==> src/rtl/mcdf_rr_arbiter.sv <==
// MCDF channel arbiter: priority arbitration with fixed or round-robin tie-break,
// grant locked for one package of 4/8/16/32 beats, then back to IDLE.
module mcdf_rr_arbiter_lane #(
  parameter int PRIO_W = 2
) (
  input  logic              sel_i,
  input  logic              f2a_ack_i,
  input  logic              req_i,
  input  logic [PRIO_W-1:0] prio_i,
  input  logic [PRIO_W-1:0] min_prio_i,
  output logic              ack_o,
  output logic              tie_o
);
  assign ack_o = sel_i & f2a_ack_i;
  assign tie_o = req_i & (prio_i == min_prio_i);
endmodule

module mcdf_rr_arbiter #(
  parameter  int CH_NUM = 4,
  parameter  int DW     = 32,
  parameter  int PRIO_W = 2,
  localparam int ID_W   = $clog2(CH_NUM) + 1
) (
  input  logic                     clk_i,
  input  logic                     rstn_i,
  input  logic                     mode_i,
  input  logic [CH_NUM*PRIO_W-1:0] slv_prio_i,
  input  logic [CH_NUM*3-1:0]      slv_pkglen_i,
  input  logic [CH_NUM*DW-1:0]     slv_data_i,
  input  logic [CH_NUM-1:0]        slv_req_i,
  input  logic [CH_NUM-1:0]        slv_val_i,
  output logic [CH_NUM-1:0]        a2s_ack_o,
  input  logic                     f2a_id_req_i,
  input  logic                     f2a_ack_i,
  output logic                     a2f_val_o,
  output logic [ID_W-1:0]          a2f_id_o,
  output logic [DW-1:0]            a2f_data_o,
  output logic [2:0]               a2f_pkglen_sel_o,
  output logic                     a2f_pkg_done_o
);
  localparam int PTR_W = ID_W - 1;

  typedef enum logic {IDLE, XFER} state_e;

  logic [CH_NUM-1:0][PRIO_W-1:0] prio;
  logic [CH_NUM-1:0][2:0]        pkglen;
  logic [CH_NUM-1:0][DW-1:0]     data;
  assign prio   = slv_prio_i;
  assign pkglen = slv_pkglen_i;
  assign data   = slv_data_i;

  state_e           state_q, state_d;
  logic [ID_W-1:0]  gnt_q, gnt_d;      // all-ones doubles as "no grant"
  logic [2:0]       pkglen_q, pkglen_d;
  logic [5:0]       target_q, target_d;
  logic [5:0]       cnt_q, cnt_d;
  logic [PTR_W-1:0] rr_ptr_q, rr_ptr_d;

  logic              xfer, beat, done;
  logic [PTR_W-1:0]  gnt_idx, win_idx;
  logic [PRIO_W-1:0] min_prio;
  logic [CH_NUM-1:0] tie;

  assign xfer    = (state_q == XFER);
  assign gnt_idx = gnt_q[PTR_W-1:0];

  for (genvar k = 0; k < CH_NUM; k++) begin : g_lane
    mcdf_rr_arbiter_lane #(.PRIO_W(PRIO_W)) u_lane (
      .sel_i      (gnt_q == ID_W'(k)),
      .f2a_ack_i  (f2a_ack_i),
      .req_i      (slv_req_i[k]),
      .prio_i     (prio[k]),
      .min_prio_i (min_prio),
      .ack_o      (a2s_ack_o[k]),
      .tie_o      (tie[k])
    );
  end

  // Winner = requester at minimum priority; tie broken by index or from rr_ptr.
  always_comb begin
    int  idx;
    logic found;
    idx      = 0;
    found    = 1'b0;
    win_idx  = '0;
    min_prio = '1;
    for (int k = 0; k < CH_NUM; k++)
      if (slv_req_i[k] && (prio[k] < min_prio)) min_prio = prio[k];
    for (int off = 0; off < CH_NUM; off++) begin
      idx = mode_i ? int'(rr_ptr_q) + off : off;
      if (idx >= CH_NUM) idx = idx - CH_NUM;
      if (tie[idx] && !found) begin
        win_idx = PTR_W'(idx);
        found   = 1'b1;
      end
    end
  end

  assign a2f_val_o        = xfer & slv_val_i[gnt_idx];
  assign a2f_data_o       = xfer ? data[gnt_idx] : '1;
  assign a2f_id_o         = gnt_q;
  assign a2f_pkglen_sel_o = pkglen_q;
  assign beat             = a2f_val_o & f2a_ack_i;
  assign done             = beat & ((cnt_q + 6'd1) == target_q);
  assign a2f_pkg_done_o   = done;

  always_comb begin
    state_d  = state_q;
    gnt_d    = gnt_q;
    pkglen_d = pkglen_q;
    target_d = target_q;
    cnt_d    = cnt_q;
    rr_ptr_d = rr_ptr_q;
    case (state_q)
      IDLE: if (f2a_id_req_i && |slv_req_i) begin
        state_d  = XFER;
        gnt_d    = {1'b0, win_idx};
        pkglen_d = pkglen[win_idx];
        cnt_d    = '0;
        case (pkglen[win_idx])
          3'd0:    target_d = 6'd4;
          3'd1:    target_d = 6'd8;
          3'd2:    target_d = 6'd16;
          default: target_d = 6'd32;
        endcase
      end
      XFER: begin
        if (beat) cnt_d = cnt_q + 6'd1;
        if (done) begin
          state_d  = IDLE;
          gnt_d    = '1;
          pkglen_d = 3'b111;
          cnt_d    = '0;
          rr_ptr_d = (gnt_idx == PTR_W'(CH_NUM - 1)) ? '0 : gnt_idx + 1'b1;
        end
      end
      default: state_d = IDLE;
    endcase
  end

  always_ff @(posedge clk_i or negedge rstn_i) begin
    if (!rstn_i) begin
      state_q  <= IDLE;
      gnt_q    <= '1;
      pkglen_q <= 3'b111;
      target_q <= '0;
      cnt_q    <= '0;
      rr_ptr_q <= '0;
    end else begin
      state_q  <= state_d;
      gnt_q    <= gnt_d;
      pkglen_q <= pkglen_d;
      target_q <= target_d;
      cnt_q    <= cnt_d;
      rr_ptr_q <= rr_ptr_d;
    end
  end
endmodule

==> config.mk <==
export PLATFORM = ihp-sg13g2
export DESIGN_NAME = mcdf_rr_arbiter
export DESIGN_NICKNAME = d
export VERILOG_FILES = /design/src/rtl/mcdf_rr_arbiter.sv
export SDC_FILE = /design/constraint.sdc
export NUM_CORES = 1
export LEC_CHECK = 0
export BUFFER_PORTS_ARGS = -buffer_cell sg13g2_buf_4
export CAP_MARGIN = 20
export CELL_PAD_IN_SITES_DETAIL_PLACEMENT = 1
export CELL_PAD_IN_SITES_GLOBAL_PLACEMENT = 1
export CORE_ASPECT_RATIO = 0.5
export CORE_MARGIN = 30
export CORE_UTILIZATION = 29
export CTS_CLUSTER_DIAMETER = 60
export CTS_CLUSTER_SIZE = 7
export DETAILED_ROUTE_END_ITERATION = 8
export GPL_ROUTABILITY_DRIVEN = 1
export PLACE_DENSITY_LB_ADDON = 0.1
export RECOVER_POWER = 25
export SYNTH_ARGS = -nofsm -noshare
export SYNTH_HDL_FRONTEND = slang
export SYNTH_SLANG_ARGS = --single-unit
==> constraint.sdc <==
create_clock -name clk_i -period 2.15 [get_ports clk_i]
set_input_delay 0.43 -clock clk_i [delete_from_list [all_inputs] [get_ports clk_i]]
set_output_delay 0.43 -clock clk_i [all_outputs]
set_load 0.01 [all_outputs]
# Word level (Yosys, flattened, before mapping)
# Index checks and enable logic that the tools add are counted.
[classes] n_addsub=9 n_lt_le_gt_ge=14 eq_ne=14 mux=52 n_bitwise=12 n_reduce_logical=18
[op_table] operator="32-bit 2-to-1 mux" count=6
[op_table] operator="32-bit by 4-bit < comparator with 1-bit output, second input constant" count=4
[op_table] operator="32-bit binary-select mux with 2-bit select" count=1
[op_table] operator="3-bit 2-to-1 mux" count=7
[op_table] operator="2-bit 2-to-1 mux" count=10
[op_table] operator="6-bit 2-to-1 mux" count=3
[op_table] operator="6-bit case mux with 3 select lines" count=1
[op_table] operator="1-bit 2-to-1 mux" count=14
[op_table] operator="3-bit case mux with 2 select lines" count=2
[op_table] operator="6-bit case mux with 2 select lines" count=1
[op_table] operator="3-bit by 3-bit subtractor with 4-bit output, second input constant" count=3
[op_table] operator="1-bit AND" count=11
[op_table] operator="1-bit binary-select mux with 2-bit select" count=5
[op_table] operator="3-bit by 2-bit equality test with 1-bit output, second input constant" count=3
[op_table] operator="3-bit >= comparator, second input constant" count=3
[op_table] operator="2-bit equality test" count=4
[op_table] operator="1-bit logical AND" count=8
[op_table] operator="2-bit AND reduction" count=4
[op_table] operator="2-bit by 2-bit adder with 3-bit output, second input constant" count=2
[op_table] operator="6-bit by 1-bit adder with 6-bit output, second input constant" count=1
[op_table] operator="3-bit binary-select mux with 2-bit select" count=1
[op_table] operator="3-bit by 1-bit equality test with 1-bit output, second input constant" count=2
[op_table] operator="6-bit equality test" count=1
[op_table] operator="3-bit zero test" count=2
[op_table] operator="14 further kinds" count=20
[totals] regBits=21 output_inout_bits=44

# Longest topological paths before layout
# Gate-level depths: netlist (run 1).
[logic_depth] depth_word=31 mapped_depth=14 ltp_nobuf=12

# Hierarchy
# Synthesis (run 1) repeated with hierarchy kept, for this count alone.
[hier_totals] hier_cells=347 hier_area_um2=5021.9
[modules_own_cells] module="mcdf_rr_arbiter" instances=1 cells_per_inst=331 area_per_inst_um2=4818.7
[modules_own_cells] module="mcdf_rr_arbiter_lane" instances=4 cells_per_inst=4 area_per_inst_um2=50.8

# Worst setup path after synthesis (run 1)
# OpenSTA, ideal clock, no wires.
[synth_timing] path_type="input port to flip-flop" startpoint="in slv_prio_i[2]" endpoint="reg target_q[2]" t_arrival_ns=2.146 required_time_ns=2.022 slack_ns=-0.123 path_stages=14 path_cell_list="buf_8 -> and2_2 -> a22oi_1 -> nand3_1 -> a21o_1 -> nor2b_2 -> a22oi_1 -> and3_1 -> nand4_1 -> o21ai_1 -> buf_4 -> mux4_1 -> or2_1 -> o21ai_1"
[synth_between] elab_chain_len=28 elab_cells_between_ends=48
[synth_lines] item="start: declaration" line="27" rtl="input logic [CH_NUM*PRIO_W-1:0] slv_prio_i,"
[synth_lines] item="2-bit < comparator" line="88" rtl="if (slv_req_i[k] && (prio[k] < min_prio)) min_prio = prio[k];"
[synth_lines] item="1-bit logical AND" line="88"
[synth_lines] item="2-bit 2-to-1 mux" line="88"
[synth_lines] item="2-bit < comparator" line="88"
[synth_lines] item="1-bit logical AND" line="88"
[synth_lines] item="2-bit 2-to-1 mux" line="88"
[synth_lines] item="2-bit < comparator" line="88"
[synth_lines] item="1-bit logical AND" line="88"
[synth_lines] item="[... 12 more ...]"
[synth_lines] item="1-bit 2-to-1 mux" line="92" rtl="if (tie[idx] && !found) begin"
[synth_lines] item="1-bit zero test" line="92"
[synth_lines] item="1-bit logical AND" line="92"
[synth_lines] item="2-bit 2-to-1 mux *" line="92"
[synth_lines] item="3-bit binary-select mux with 2-bit select *" line="120" rtl="case (pkglen[win_idx])"
[synth_lines] item="3-bit 2-to-1 mux (implied by the code) *" line="120"
[synth_lines] item="3-bit by 2-bit equality test with 1-bit output, or another cell as far along" line="120"
[synth_lines] item="6-bit case mux with 3 select lines *" line="120"
[synth_lines] item="end signal: assignment" line="153" rtl="target_q <= target_d;"
[synth_lines] item="end: declaration" line="55" rtl="logic [5:0] target_q, target_d;"
# Mark *: on every way between the ends. The rest lies on a longest branch, timed or not. The select of a mux whose other input is x is not followed.
# A chain may end at the register's enable or synchronous reset.

# Worst setup path after layout (run 1)
[layout_timing] startpoint="in slv_req_i[1]" endpoint="reg target_q[5]"
[layout_between] elab_chain_len=27 elab_cells_between_ends=50
[layout_lines] item="start: declaration" line="30" rtl="input logic [CH_NUM-1:0] slv_req_i,"
[layout_lines] item="1-bit logical AND" line="88"
[layout_lines] item="2-bit 2-to-1 mux" line="88"
[layout_lines] item="2-bit < comparator" line="88"
[layout_lines] item="1-bit logical AND" line="88"
[layout_lines] item="2-bit 2-to-1 mux" line="88"
[layout_lines] item="2-bit < comparator" line="88"
[layout_lines] item="1-bit logical AND" line="88"
[layout_lines] item="2-bit 2-to-1 mux" line="88"
[layout_lines] item="[... 11 more ...]"
[layout_lines] item="1-bit 2-to-1 mux" line="92"
[layout_lines] item="1-bit zero test" line="92"
[layout_lines] item="1-bit logical AND" line="92"
[layout_lines] item="2-bit 2-to-1 mux" line="92"
[layout_lines] item="3-bit binary-select mux with 2-bit select" line="120"
[layout_lines] item="3-bit 2-to-1 mux (implied by the code)" line="120"
[layout_lines] item="3-bit by 2-bit equality test with 1-bit output, or another cell as far along" line="120"
[layout_lines] item="6-bit case mux with 3 select lines" line="120"
# Parallel ways exist; a longest one is shown, timed or not. The select of a mux whose other input is x is not followed.

==> results of run 1 <==
## cells in the final DEF, fill, tap and decap left out, drive strengths merged, types with 5 or more instances in the layout
cell type / Yosys / final
buf: 28 / 301
nand2b: 45 / 45
mux4: 35 / 35
o21ai: 28 / 28
nand2: 27 / 27
inv: 20 / 21
dfrbpq: 19 / 19
nand3: 12 / 12
a21oi: 12 / 12
and2: 11 / 11
nor2b: 10 / 10
and3: 9 / 9
nor3: 8 / 8
a21o: 8 / 8
nand4: 8 / 8
a22oi: 7 / 7
nor2: 7 / 7
mux2: 5 / 5
## worst reg2reg max path, stage delays in order, from the launching register on
cell and delay [ns]:
dfrbpq_1 0.24, and2_1 0.14, nand2_1 0.06, a21oi_1 0.12, and4_2 0.22, a221oi_1 0.05
nand3_1 0.06, buf_2 0.10, buf_1 0.07, a22oi_1 0.09, buf_1 0.09, buf_1 0.07
and3_1 0.08, o21ai_1 0.11, nand4_1 0.13, o21ai_1 0.10, a22oi_1 0.09
## metal layers
| layer | global-route usage | share of wire | up-vias |
|---|---|---|---|
| Metal1 | - | - | 1760 |
| Metal2 | 0.173 | 0.46 | 1567 |
| Metal3 | 0.148 | 0.53 | 36 |
| Metal4 | 0 | 0.0064 | 0 |
| Metal5 | 0 | 0 | - |
## repair_timing
action                     CTS  global route
gates resized for setup      8             5
pin swaps                   14            15
gates cloned                 0             0
setup buffers                6             7
setup endpoints to repair    7             8
## synth_stat cells
| cell type | instances | area (um^2) |
|---|---|---|
| a21o_1 | 8 | 102 |
| a21oi_1 | 12 | 109 |
| a221oi_1 | 2 | 29.0 |
| a22oi_1 | 7 | 75.9 |
| and2_1 | 10 | 90.7 |
| and2_2 | 1 | 10.9 |
| and3_1 | 9 | 114 |
| and4_2 | 1 | 16.3 |
| buf_1 | 22 | 160 |
| buf_16 | 1 | 45.4 |
| buf_2 | 1 | 9.07 |
| buf_4 | 3 | 43.5 |
| buf_8 | 1 | 23.6 |
| dfrbpq_1 | 19 | 931 |
| inv_1 | 20 | 109 |
| mux2_1 | 5 | 90.7 |
| mux4_1 | 35 | 1330 |
| nand2_1 | 25 | 181 |
| nand2_2 | 2 | 21.8 |
| nand2b_1 | 45 | 408 |
| nand3_1 | 12 | 109 |
| nand3b_1 | 3 | 38.1 |
| nand4_1 | 8 | 87.1 |
| nor2_1 | 7 | 50.8 |
| nor2b_1 | 7 | 63.5 |
| nor2b_2 | 3 | 38.1 |
| nor3_1 | 8 | 72.6 |
| nor4_1 | 3 | 32.7 |
| o21ai_1 | 28 | 254 |
| or2_1 | 2 | 18.1 |
| or2_2 | 1 | 10.9 |
| or3_1 | 1 | 12.7 |
| or4_1 | 1 | 14.5 |
| xnor2_1 | 3 | 43.5 |
| xor2_1 | 3 | 43.5 |
## sequential cells by signal (all words and copies together), names as in the netlist
name	count
cnt_q	6
target_q	4
a2f_id_o	3
state_q	1
rr_ptr_q	2
a2f_pkglen_sel_o	3
## worst paths after layout
kind                                                    to  slack, ns
hold / removal             a2f_pkglen_sel_o[0]$_DFFE_PN1P_       0.29
max in group asynchronous             cnt_q[0]$_DFFE_PN0P_       1.31
hold reg to reg            a2f_pkglen_sel_o[0]$_DFFE_PN1P_       0.29
min in group asynchronous          rr_ptr_q[0]$_DFFE_PN0P_       0.55
setup reg to reg                   target_q[5]$_DFFE_PN0P_       0.20
setup / recovery                   target_q[5]$_DFFE_PN0P_      -0.13
## cell type report
cell class	count	area (um^2)	area share
timing repair buffer	296	3730	0.444
inverter	20	109	0.0130
clock inverter	1	5.44	0.000648
multi-input combinational	252	3510	0.417
clock buffer	5	118	0.0140
sequential	19	931	0.111
## logic make-up after synthesis
group                  after synthesis  share of synthesized area
buffers and inverters               48                     0.0814
AO/OA/AOI/OAI                       57                      0.119
flip-flops                          19                      0.194
XOR/XNOR                             6                     0.0182
AND/OR/NAND/NOR                    149                      0.290
multiplexers                        40                      0.297
## metrics by stage
step	cells	hold slack, ns	util	power, mW	instance area [um^2]
CTS	586	0.293	0.527	3.45	8310
floorplan	319	0.263	-	2.10	4790
global placement	574	0.282	0.512	3.13	8070
detailed placement	574	0.285	0.512	3.15	8070
finish	593	0.289	0.532	3.43	8400
global route	593	0.304	0.532	3.61	8400
## report_power, final
part / switching [mW] / internal (mW)
logic: 0.948 / 1.47
clock network: 0.0950 / 0.172
registers: 0.0939 / 0.654
total: 1.14 / 2.29
==> flow_summary_export.csv, run 1 <==
group,metric,value,unit
run_status,status,"complete, but fails checks",
run_status,violations,"negative setup slack",
setup_path,cp.buffers_inverters,5,
timing,grt_setup_unrepaired,"true",
timing,drv_slew,0,
setup_path,critPathTopFamily,"compound AO/OA/AOI/OAI gates",
setup_path,crit_cells,17,
grt,grt_max_degree,9,
synth,syn-num-nets,480,
setup_path,rr_startpoint,"rr_ptr_q[0]$_DFFE_PN0P_",
clock_tree,tritoncts,"done",
floorplanning,core_area,0.0158,mm^2
setup_path,reg2reg_depth,16,
setup_path,crit_path_cell_trace,"buf_16, nor2b_2, a22oi_1, nand3_1, buf_4, and3_1, o21ai_1, nand3_1, buf_2, buf_1, a22oi_1, nand2_1, a22oi_1, buf_8, mux2_1, o21ai_1, a22oi_1",
place,gp_congestion,0.707,
clock_tree,path_clk_slew,0.03,ns
grt,gr-total-overflow,0,
setup_path,cpMostUsedCell,"a22oi_1",
clock_tree,clk_path_buf_depth,2,
clock_tree,ctsHoldBuffers,0,
setup_path,worst_setup_path_start_kind,"input pin",
setup_path,crit_arrival,2.29,ns
min_path,hold_path_depth,2,
timing,finalSetupTns,-0.837,ns
place,dpl.hpwl,21100,um
timing,drv_fanout,0,
finish,syn2layout_area_growth,75.2,%
min_path,hp-class,"flop to flop",
drt,num_vias,3363,
clock_tree,cts-htree-levels,2,
setup_path,critPathMaxStageDelay,0.16,ns
synth,synth_warnings,1,
timing,hold_violations,0,
timing,setup_viol,7,
synth,synthesis.area,0.00479,mm^2
timing,fmax,438,MHz
setup_path,cp_max_fo,6,
drt,wl_metal2,10600,um
floorplanning,ios,205,
floorplanning,taps,0,
timing,fin_crit_sh,1.06,
drt,wl_per_cell,38.8,um
pwr,ir_drop,9.81,mV
drt,via_per_inst,5.67,
floorplanning,rows,23,
floorplanning,die-area,0.0365,mm^2
drt,route.metal3.wl,12200,um
grt,antenna_found_initial,0,
drt,drtPass1Iterations,4,
clock_tree,clk_latency,0.14,ns
place,dp_slack,-0.286,ns
floorplanning,dieWidth,242,um
clock_tree,cts_buffers,5,
setup_path,crit_path_end_kind,"flop",
clock_tree,root_buffer,"buf_8",
synth,synth_cell_types,35,
pwr,power_leakage,480,nW
grt,grt_use_total,0.0796,
finish,drive_above_1_share,0.390,
synth,syn_avg_cell_area,15.0,um^2
finish,fillers,1116,
place,numPortBuffers,204,
setup_path,path_class,"input pin to flop",
drt,drtIter0Drc,175,
setup_path,cp.required,2.16,ns
timing,tightest_slew,0.393,ns
timing,finalCriticalPeriod,2.28,ns
pwr,power_density,409,mW/mm^2
flow_run,drv_cap,0,
clock_tree,clock-sinks,19,
synth,synthCells,319,
finish,n_antenna_cell,0,
setup_path,cp_slowest_cell,"mux2_1",
grt,grt_pass1_vias,3514,
drt,ant_nets,0,
finish,final_nets,755,
drt,metal4_length,148,um
timing,skew,0.00290,ns
min_path,hp-start,"a2f_pkglen_sel_o[0]$_DFFE_PN1P_",
grt,grt_pass1_wl,31200,um
synth,seq_area_frac_synth,0.194,
timing,slew_headroom,0.843,
floorplanning,start_util,0.304,
drt,routed_wl,23000,um
setup_path,startpoint,"slv_req_i[1]",
timing,layout_setup_ws,-0.131,ns
synth,ys_ff_latch,19,
floorplanning,die_y,151,um
drt,route.detailed.drc,0,
(Power assumes the default switching activity.)
==> run 2: changes to the inputs <==
Settings changed: BUFFER_PORTS_ARGS -buffer_cell sg13g2_buf_4 to default, CORE_UTILIZATION 29 to 30, DONT_BUFFER_PORTS from default to 1.
==> run 2 against run 1 <==
The run still ends with negative setup slack unresolved. Cell area shrank 38%. Maximum frequency grew 1.6%. Sequential share of layout area grew 6.8 points. Routed wire length shrank 23%. Largest cell class is now multi-input gates.
==> flow_summary_export.csv, run 2 (synthesized netlist as in run 1, its figures left out) <==
group,metric,value,unit
place,dp_cells,349,
drt,ant_nets,0,
place,dpl.hpwl,15900,um
drt,drtIter0Drc,154,
grt,antenna_found_initial,0,
pwr,clkPwrFrac,0.098,
finish,largest_register_ffs,6,
floorplanning,taps,0,
drt,via_per_inst,7.08,
grt,grt_pass1_vias,2702,
timing,grt_setup_unrepaired,"true",
setup_path,reg2reg_depth,15,
timing,finalSetupTns,-0.496,ns
pwr,comb_power_share,0.628,
setup_path,cp_max_fo,7,
clock_tree,path_clk_slew,0.02,ns
setup_path,worst_setup_path_start_kind,"input pin",
timing,hold_violations,0,
finish,fillers,1145,
finish,finalNonFillerCells,369,
pwr,power_leakage,632,nW
clock_tree,cts-htree-levels,2,
pwr,sw_frac_of_total,0.345,
timing,fmax,445,MHz
drt,routed_wl,17600,um
finish,top_register,"cnt_q",
timing,drv_fanout,0,
finish,drive_above_1_share,0.0678,
grt,gr-total-overflow,0,
timing,skew,0.00137,ns
finish,fin_area,0.00521,mm^2
floorplanning,core_area,0.0155,mm^2
timing,drv_slew,0,
min_path,hold_path_depth,2,
setup_path,path_class,"input pin to flop",
clock_tree,clk_path_buf_depth,2,
clock_tree,tritoncts,"done",
clock_tree,clock-sinks,19,
pwr,ir_drop,3.11,mV
place,place_area,0.00497,mm^2
pwr,internal-power,1.75,mW
setup_path,crit_path_end_kind,"flop",
finish,final_common_cell,"buf_1",
drt,drtPass1Iterations,4,
timing,slew_headroom,0.853,
drt,num_vias,2613,
timing,layout_setup_ws,-0.0951,ns
floorplanning,die-area,0.0357,mm^2
finish,syn2layout_area_growth,8.78,%
finish,biggestRegsByFlops,"cnt_q (6), target_q (4)",
setup_path,crit_arrival,2.25,ns
floorplanning,start_util,0.310,
pwr,switchingPower,922,uW
min_path,hp-class,"flop to flop",
drt,wl_per_cell,47.8,um
pwr,power_density,513,mW/mm^2
setup_path,cp.required,2.16,ns
floorplanning,ios,205,
clock_tree,clk_latency,0.14,ns
flow_run,drv_cap,0,
grt,grt_use_total,0.0625,
floorplanning,die_y,149,um
timing,setup_viol,7,
floorplanning,rows,23,
pwr,total_power,2.67,mW
run_status,violations,"negative setup slack",
finish,final_nets,531,
grt,grt_pass1_wl,24200,um
finish,post-route-util,0.337,
finish,n_antenna_cell,0,
finish,mostFrequentLayoutCells,"buf_1, nand2b_1, mux4_1",
timing,fin_crit_sh,1.04,
clock_tree,root_buffer,"buf_8",
place,numPortBuffers,0,
clock_tree,ctsHoldBuffers,0,
pwr,seqPwrFrac,0.274,
grt,grt_max_degree,20,
run_status,status,"complete, but fails checks",
clock_tree,cts_buffers,5,
floorplanning,dieWidth,239,um
place,gp_congestion,0.712,
drt,route.detailed.drc,0,
timing,tightest_slew,0.370,ns
timing,finalCriticalPeriod,2.25,ns
run 2: final timing paths:
check / start / endpoint / slack, ns
max reg2reg: rr_ptr_q[0]$_DFFE_PN0P_ / a2f_pkglen_sel_o[2]$_DFFE_PN1P_ / 0.17
min reg2reg: a2f_pkglen_sel_o[1]$_DFFE_PN1P_ / a2f_pkglen_sel_o[1]$_DFFE_PN1P_ / 0.28
max: slv_req_i[1] / a2f_pkglen_sel_o[0]$_DFFE_PN1P_ / -0.1
min in group asynchronous: rstn_i / cnt_q[5]$_DFFE_PN0P_ / 0.39
max in group asynchronous: rstn_i / cnt_q[1]$_DFFE_PN0P_ / 1.73
min: a2f_pkglen_sel_o[1]$_DFFE_PN1P_ / a2f_pkglen_sel_o[1]$_DFFE_PN1P_ / 0.28
run 2: repair_timing:
action,in CTS,in global routing
pin swaps,13,7
setup buffers,8,6
endpoints found under the setup margin,7,8
endpoints found under the hold margin,0,0
cloned,0,0
resized for setup,2,2
run 2: through the flow:
| stage | setup slack, ns | hold WS, ns |
|---|---|---|
| 2_1_floorplan | -0.0891 | 0.263 |
| 3_3_place_gp | -0.148 | 0.277 |
| 3_5_place_dp | -0.215 | 0.280 |
| 4_1_cts | -0.0336 | 0.288 |
| 5_1_grt | -0.274 | 0.308 |
| 6_report | -0.0951 | 0.281 |
run 2: area by class of cell:
class | instances | area (um^2) | share of cell area
Timing Repair Buffer | 72 | 559 | 0.107
Clock buffer | 5 | 118 | 0.0226
Multi-Input combinational cell | 252 | 3490 | 0.670
Inverter | 20 | 109 | 0.0209
Sequential cell | 19 | 931 | 0.178
Clock inverter | 1 | 5.44 | 0.00104
run 2: worst max-delay path: stages:
cell and delay, ns:
nor2b_2 0.08, a22oi_1 0.12, a22oi_1 0.13, buf_2 0.12
and3_1 0.10, o21ai_1 0.12, nand3_1 0.18, buf_1 0.11
nor4_2 0.10, a221oi_1 0.07, o21ai_1 0.07, buf_2 0.14
mux4_1 0.27, buf_2 0.10, o21ai_1 0.10
run 2: routing by layer:
layer	part of all wire	global-route usage	vias to the layer above	wire, um
Metal1	-	-	1307	-
Metal2	0.57	0.164	1290	10000
Metal3	0.43	0.0947	16	7550
Metal4	0.0046	0	0	82
Metal5	0	0	-	0
run 2: power by group through the flow:
stage                     registers, mW  logic, mW  clock network (mW)
after global placement            0.738       1.66                   0
final                             0.731       1.68               0.263
after global routing              0.749       1.80               0.279
after floorplan                   0.702       1.40                   0
after detailed placement          0.739       1.68                   0
after CTS                         0.738       1.69               0.269
==> run 3: changes to the inputs <==
Settings changed: CORE_MARGIN 30 to 20, RECOVER_POWER 25 to default.
==> run 3 against run 2 <==
Worst hold slack better by 0.012 ns. Cell area is 0.87% higher. Global-route usage increased by 1.4 points. Critical path depth unchanged. Highest routed layer unchanged. Via count rose by 1.2%. Count of clock-buffer cells in the layout unchanged. The flow still finishes with violations (negative setup slack). Register-to-register slack better by 0.02 ns. Sequential share of layout area decreased by 0.15 points. Clock skew up 0.00091 ns.
==> flow_summary_export.csv, run 3 (synthesized netlist as in run 1, its figures left out) <==
group,metric,value,unit
floorplanning,rows,22,
place,dp_slack,-0.266,ns
setup_path,worst_setup_path_start_kind,"input pin",
drt,metal4_length,268,um
timing,finalCriticalPeriod,2.26,ns
floorplanning,start_util,0.323,
drt,num_vias,2645,
clock_tree,root_buffer,"buf_8",
grt,gr-total-overflow,0,
grt,grt_use_total,0.0767,
place,numPortBuffers,0,
finish,n_antenna_cell,0,
grt,grt_max_degree,20,
timing,tightest_slew,0.372,ns
setup_path,critPathTopFamily,"simple AND/OR/NAND/NOR gates",
setup_path,crit_path_cell_trace,"nor2b_2, buf_1, o21ai_1, a22oi_1, buf_1, and3_2, nand2b_1, nand4_1, and3_1, nand4_1, o21ai_1, buf_2, mux4_1, or2_1, o21ai_1",
setup_path,cp.required,2.16,ns
drt,routed_wl,16900,um
floorplanning,die_y,129,um
timing,drv_fanout,0,
setup_path,critPathMaxStageDelay,0.26,ns
drt,route.detailed.drc,0,
finish,top_register,"cnt_q",
floorplanning,ios,205,
finish,biggestRegsByFlops,"cnt_q (6), target_q (4)",
pwr,total_power,2.70,mW
setup_path,cp.buffers_inverters,3,
drt,via_per_inst,7.05,
grt,top_usage_layer,"Metal2",
drt,route.metal3.wl,9390,um
timing,skew,0.00228,ns
finish,drive_above_1_share,0.0773,
setup_path,crit_arrival,2.27,ns
drt,drtIter0Drc,125,
timing,layout_setup_ws,-0.106,ns
grt,use_metal4,0,
run_status,status,"complete, but fails checks",
finish,fillers,1086,
run_status,violations,"negative setup slack",
finish,syn2layout_area_growth,9.73,%
min_path,holdPathEnd,"a2f_pkglen_sel_o[1]$_DFFE_PN1P_",
clock_tree,cts_buffers,5,
timing,slew_headroom,0.852,
min_path,hp-class,"flop to flop",
finish,final_nets,537,
setup_path,cpMostUsedCell,"o21ai_1",
grt,use_metal3,0.144,
pwr,ir_drop,3.90,mV
clock_tree,clk_path_buf_depth,2,
finish,final_common_cell,"buf_1",
drt,wl_per_cell,45.0,um
finish,mostFrequentLayoutCells,"buf_1, nand2b_1, mux4_1",
min_path,hp-start,"a2f_pkglen_sel_o[1]$_DFFE_PN1P_",
drt,drtPass1Iterations,4,
setup_path,rr_startpoint,"rr_ptr_q[0]$_DFFE_PN0P_",
setup_path,crit_path_end_kind,"flop",
grt,grt_pass1_vias,2744,
clock_tree,clk_latency,0.14,ns
pwr,power_leakage,589,nW
timing,drv_slew,0,
timing,fmax,443,MHz
floorplanning,taps,0,
setup_path,reg2reg_depth,15,
drt,wl_metal2,7220,um
clock_tree,path_clk_slew,0.02,ns
drt,ant_nets,0,
timing,fin_crit_sh,1.05,
setup_path,cp_max_fo,6,
setup_path,r2r_end,"target_q[3]$_DFFE_PN0P_",
floorplanning,die-area,0.0283,mm^2
pwr,power_density,514,mW/mm^2
floorplanning,core_area,0.0148,mm^2
finish,fin_area,0.00526,mm^2
setup_path,r2r_slack,0.19,ns
min_path,hold_path_depth,2,
place,gp_congestion,0.750,
timing,setup_viol,7,
timing,finalSetupTns,-0.560,ns
finish,largest_register_ffs,6,
grt,grt_util_metal2,0.165,
clock_tree,tritoncts,"done",
timing,hold_violations,0,
place,place_area,0.00502,mm^2
floorplanning,dieWidth,219,um
clock_tree,clock-sinks,19,
flow_run,drv_cap,0,
setup_path,cp_slowest_cell,"mux4_1",
place,dpl.hpwl,15000,um
grt,antenna_found_initial,0,
setup_path,path_class,"input pin to flop",
timing,grt_setup_unrepaired,"true",
grt,grt_pass1_wl,23700,um
clock_tree,cts-htree-levels,2,
## run 3: cell count changes in the layout (fill, tap and decap cells not counted)
cell | previous run | this run
nor2_2 | 0 | 1
and3_1 | 9 | 8
nand2_2 | 3 | 2
nand2_1 | 24 | 25
buf_2 | 7 | 9
nor2_1 | 7 | 6
inv_1 | 21 | 20
nor2b_1 | 7 | 6
buf_1 | 63 | 68
inv_2 | 0 | 1
buf_4 | 1 | 0
and3_2 | 0 | 1
nor2b_2 | 3 | 4
## run 3: per-layer routing
layer / up-vias / share of wire
Metal5: - / 0
Metal4: 0 / 0.016
Metal3: 57 / 0.56
Metal2: 1270 / 0.43
Metal1: 1318 / -
## run 3: area by class of cell
| type | instances | area, um^2 | area share |
|---|---|---|---|
| Sequential cell | 19 | 931 | 0.177 |
| Clock buffer | 5 | 118 | 0.0224 |
| Clock inverter | 1 | 5.44 | 0.00103 |
| Multi-Input combinational cell | 252 | 3500 | 0.665 |
| Inverter | 20 | 111 | 0.0210 |
| Timing Repair Buffer | 78 | 599 | 0.114 |
## run 3: worst max-delay path by stage
stage | from | end | slack [ns] | cells past startpoint
floorplan | slv_req_i[1] | target_q[2]$_DFFE_PN0P_ | -0.09 | 14
finish | slv_req_i[0] | target_q[2]$_DFFE_PN0P_ | -0.11 | 15
detailed placement | slv_req_i[0] | target_q[2]$_DFFE_PN0P_ | -0.27 | 14
CTS | slv_req_i[0] | target_q[2]$_DFFE_PN0P_ | -0.07 | 14
global placement | slv_req_i[1] | target_q[2]$_DFFE_PN0P_ | -0.19 | 13
global route | slv_req_i[0] | target_q[4]$_DFFE_PN0P_ | -0.30 | 15
## run 3: worst reg2reg max path, stage delays in order, from the launching register on
cell and delay (ns):
dfrbpq_1 0.24, and2_1 0.15, nand2_1 0.06, a21oi_1 0.12, and4_2 0.22, a221oi_1 0.05
nand3_1 0.09, buf_1 0.09, nor4_1 0.04, a221oi_1 0.11, o21ai_1 0.08, buf_2 0.10
mux4_1 0.23, buf_1 0.10, nand2b_1 0.06, o21ai_1 0.08
## run 3: power by group
part / switching (mW) / total (mW) / internal (mW)
combinational: 0.769 / 1.70 / 0.930
sequential: 0.0837 / 0.738 / 0.655
clock: 0.0935 / 0.266 / 0.172
## run 3: timing repair
action | in CTS | in global routing
endpoints found under the setup margin | 7 | 9
resized for setup | 2 | 7
setup buffers | 10 | 5
hold buffers | 0 | 0
pin swaps | 11 | 16
gates cloned | 0 | 0
## run 3: through the flow
| step | cells | utilization | hold slack (ns) |
|---|---|---|---|
| after floorplan | 319 | - | 0.263 |
| after CTS | 373 | 0.352 | 0.301 |
| after detailed placement | 357 | 0.338 | 0.294 |
| after global placement | 357 | 0.338 | 0.288 |
| final | 375 | 0.354 | 0.292 |
| after global routing | 375 | 0.354 | 0.320 |
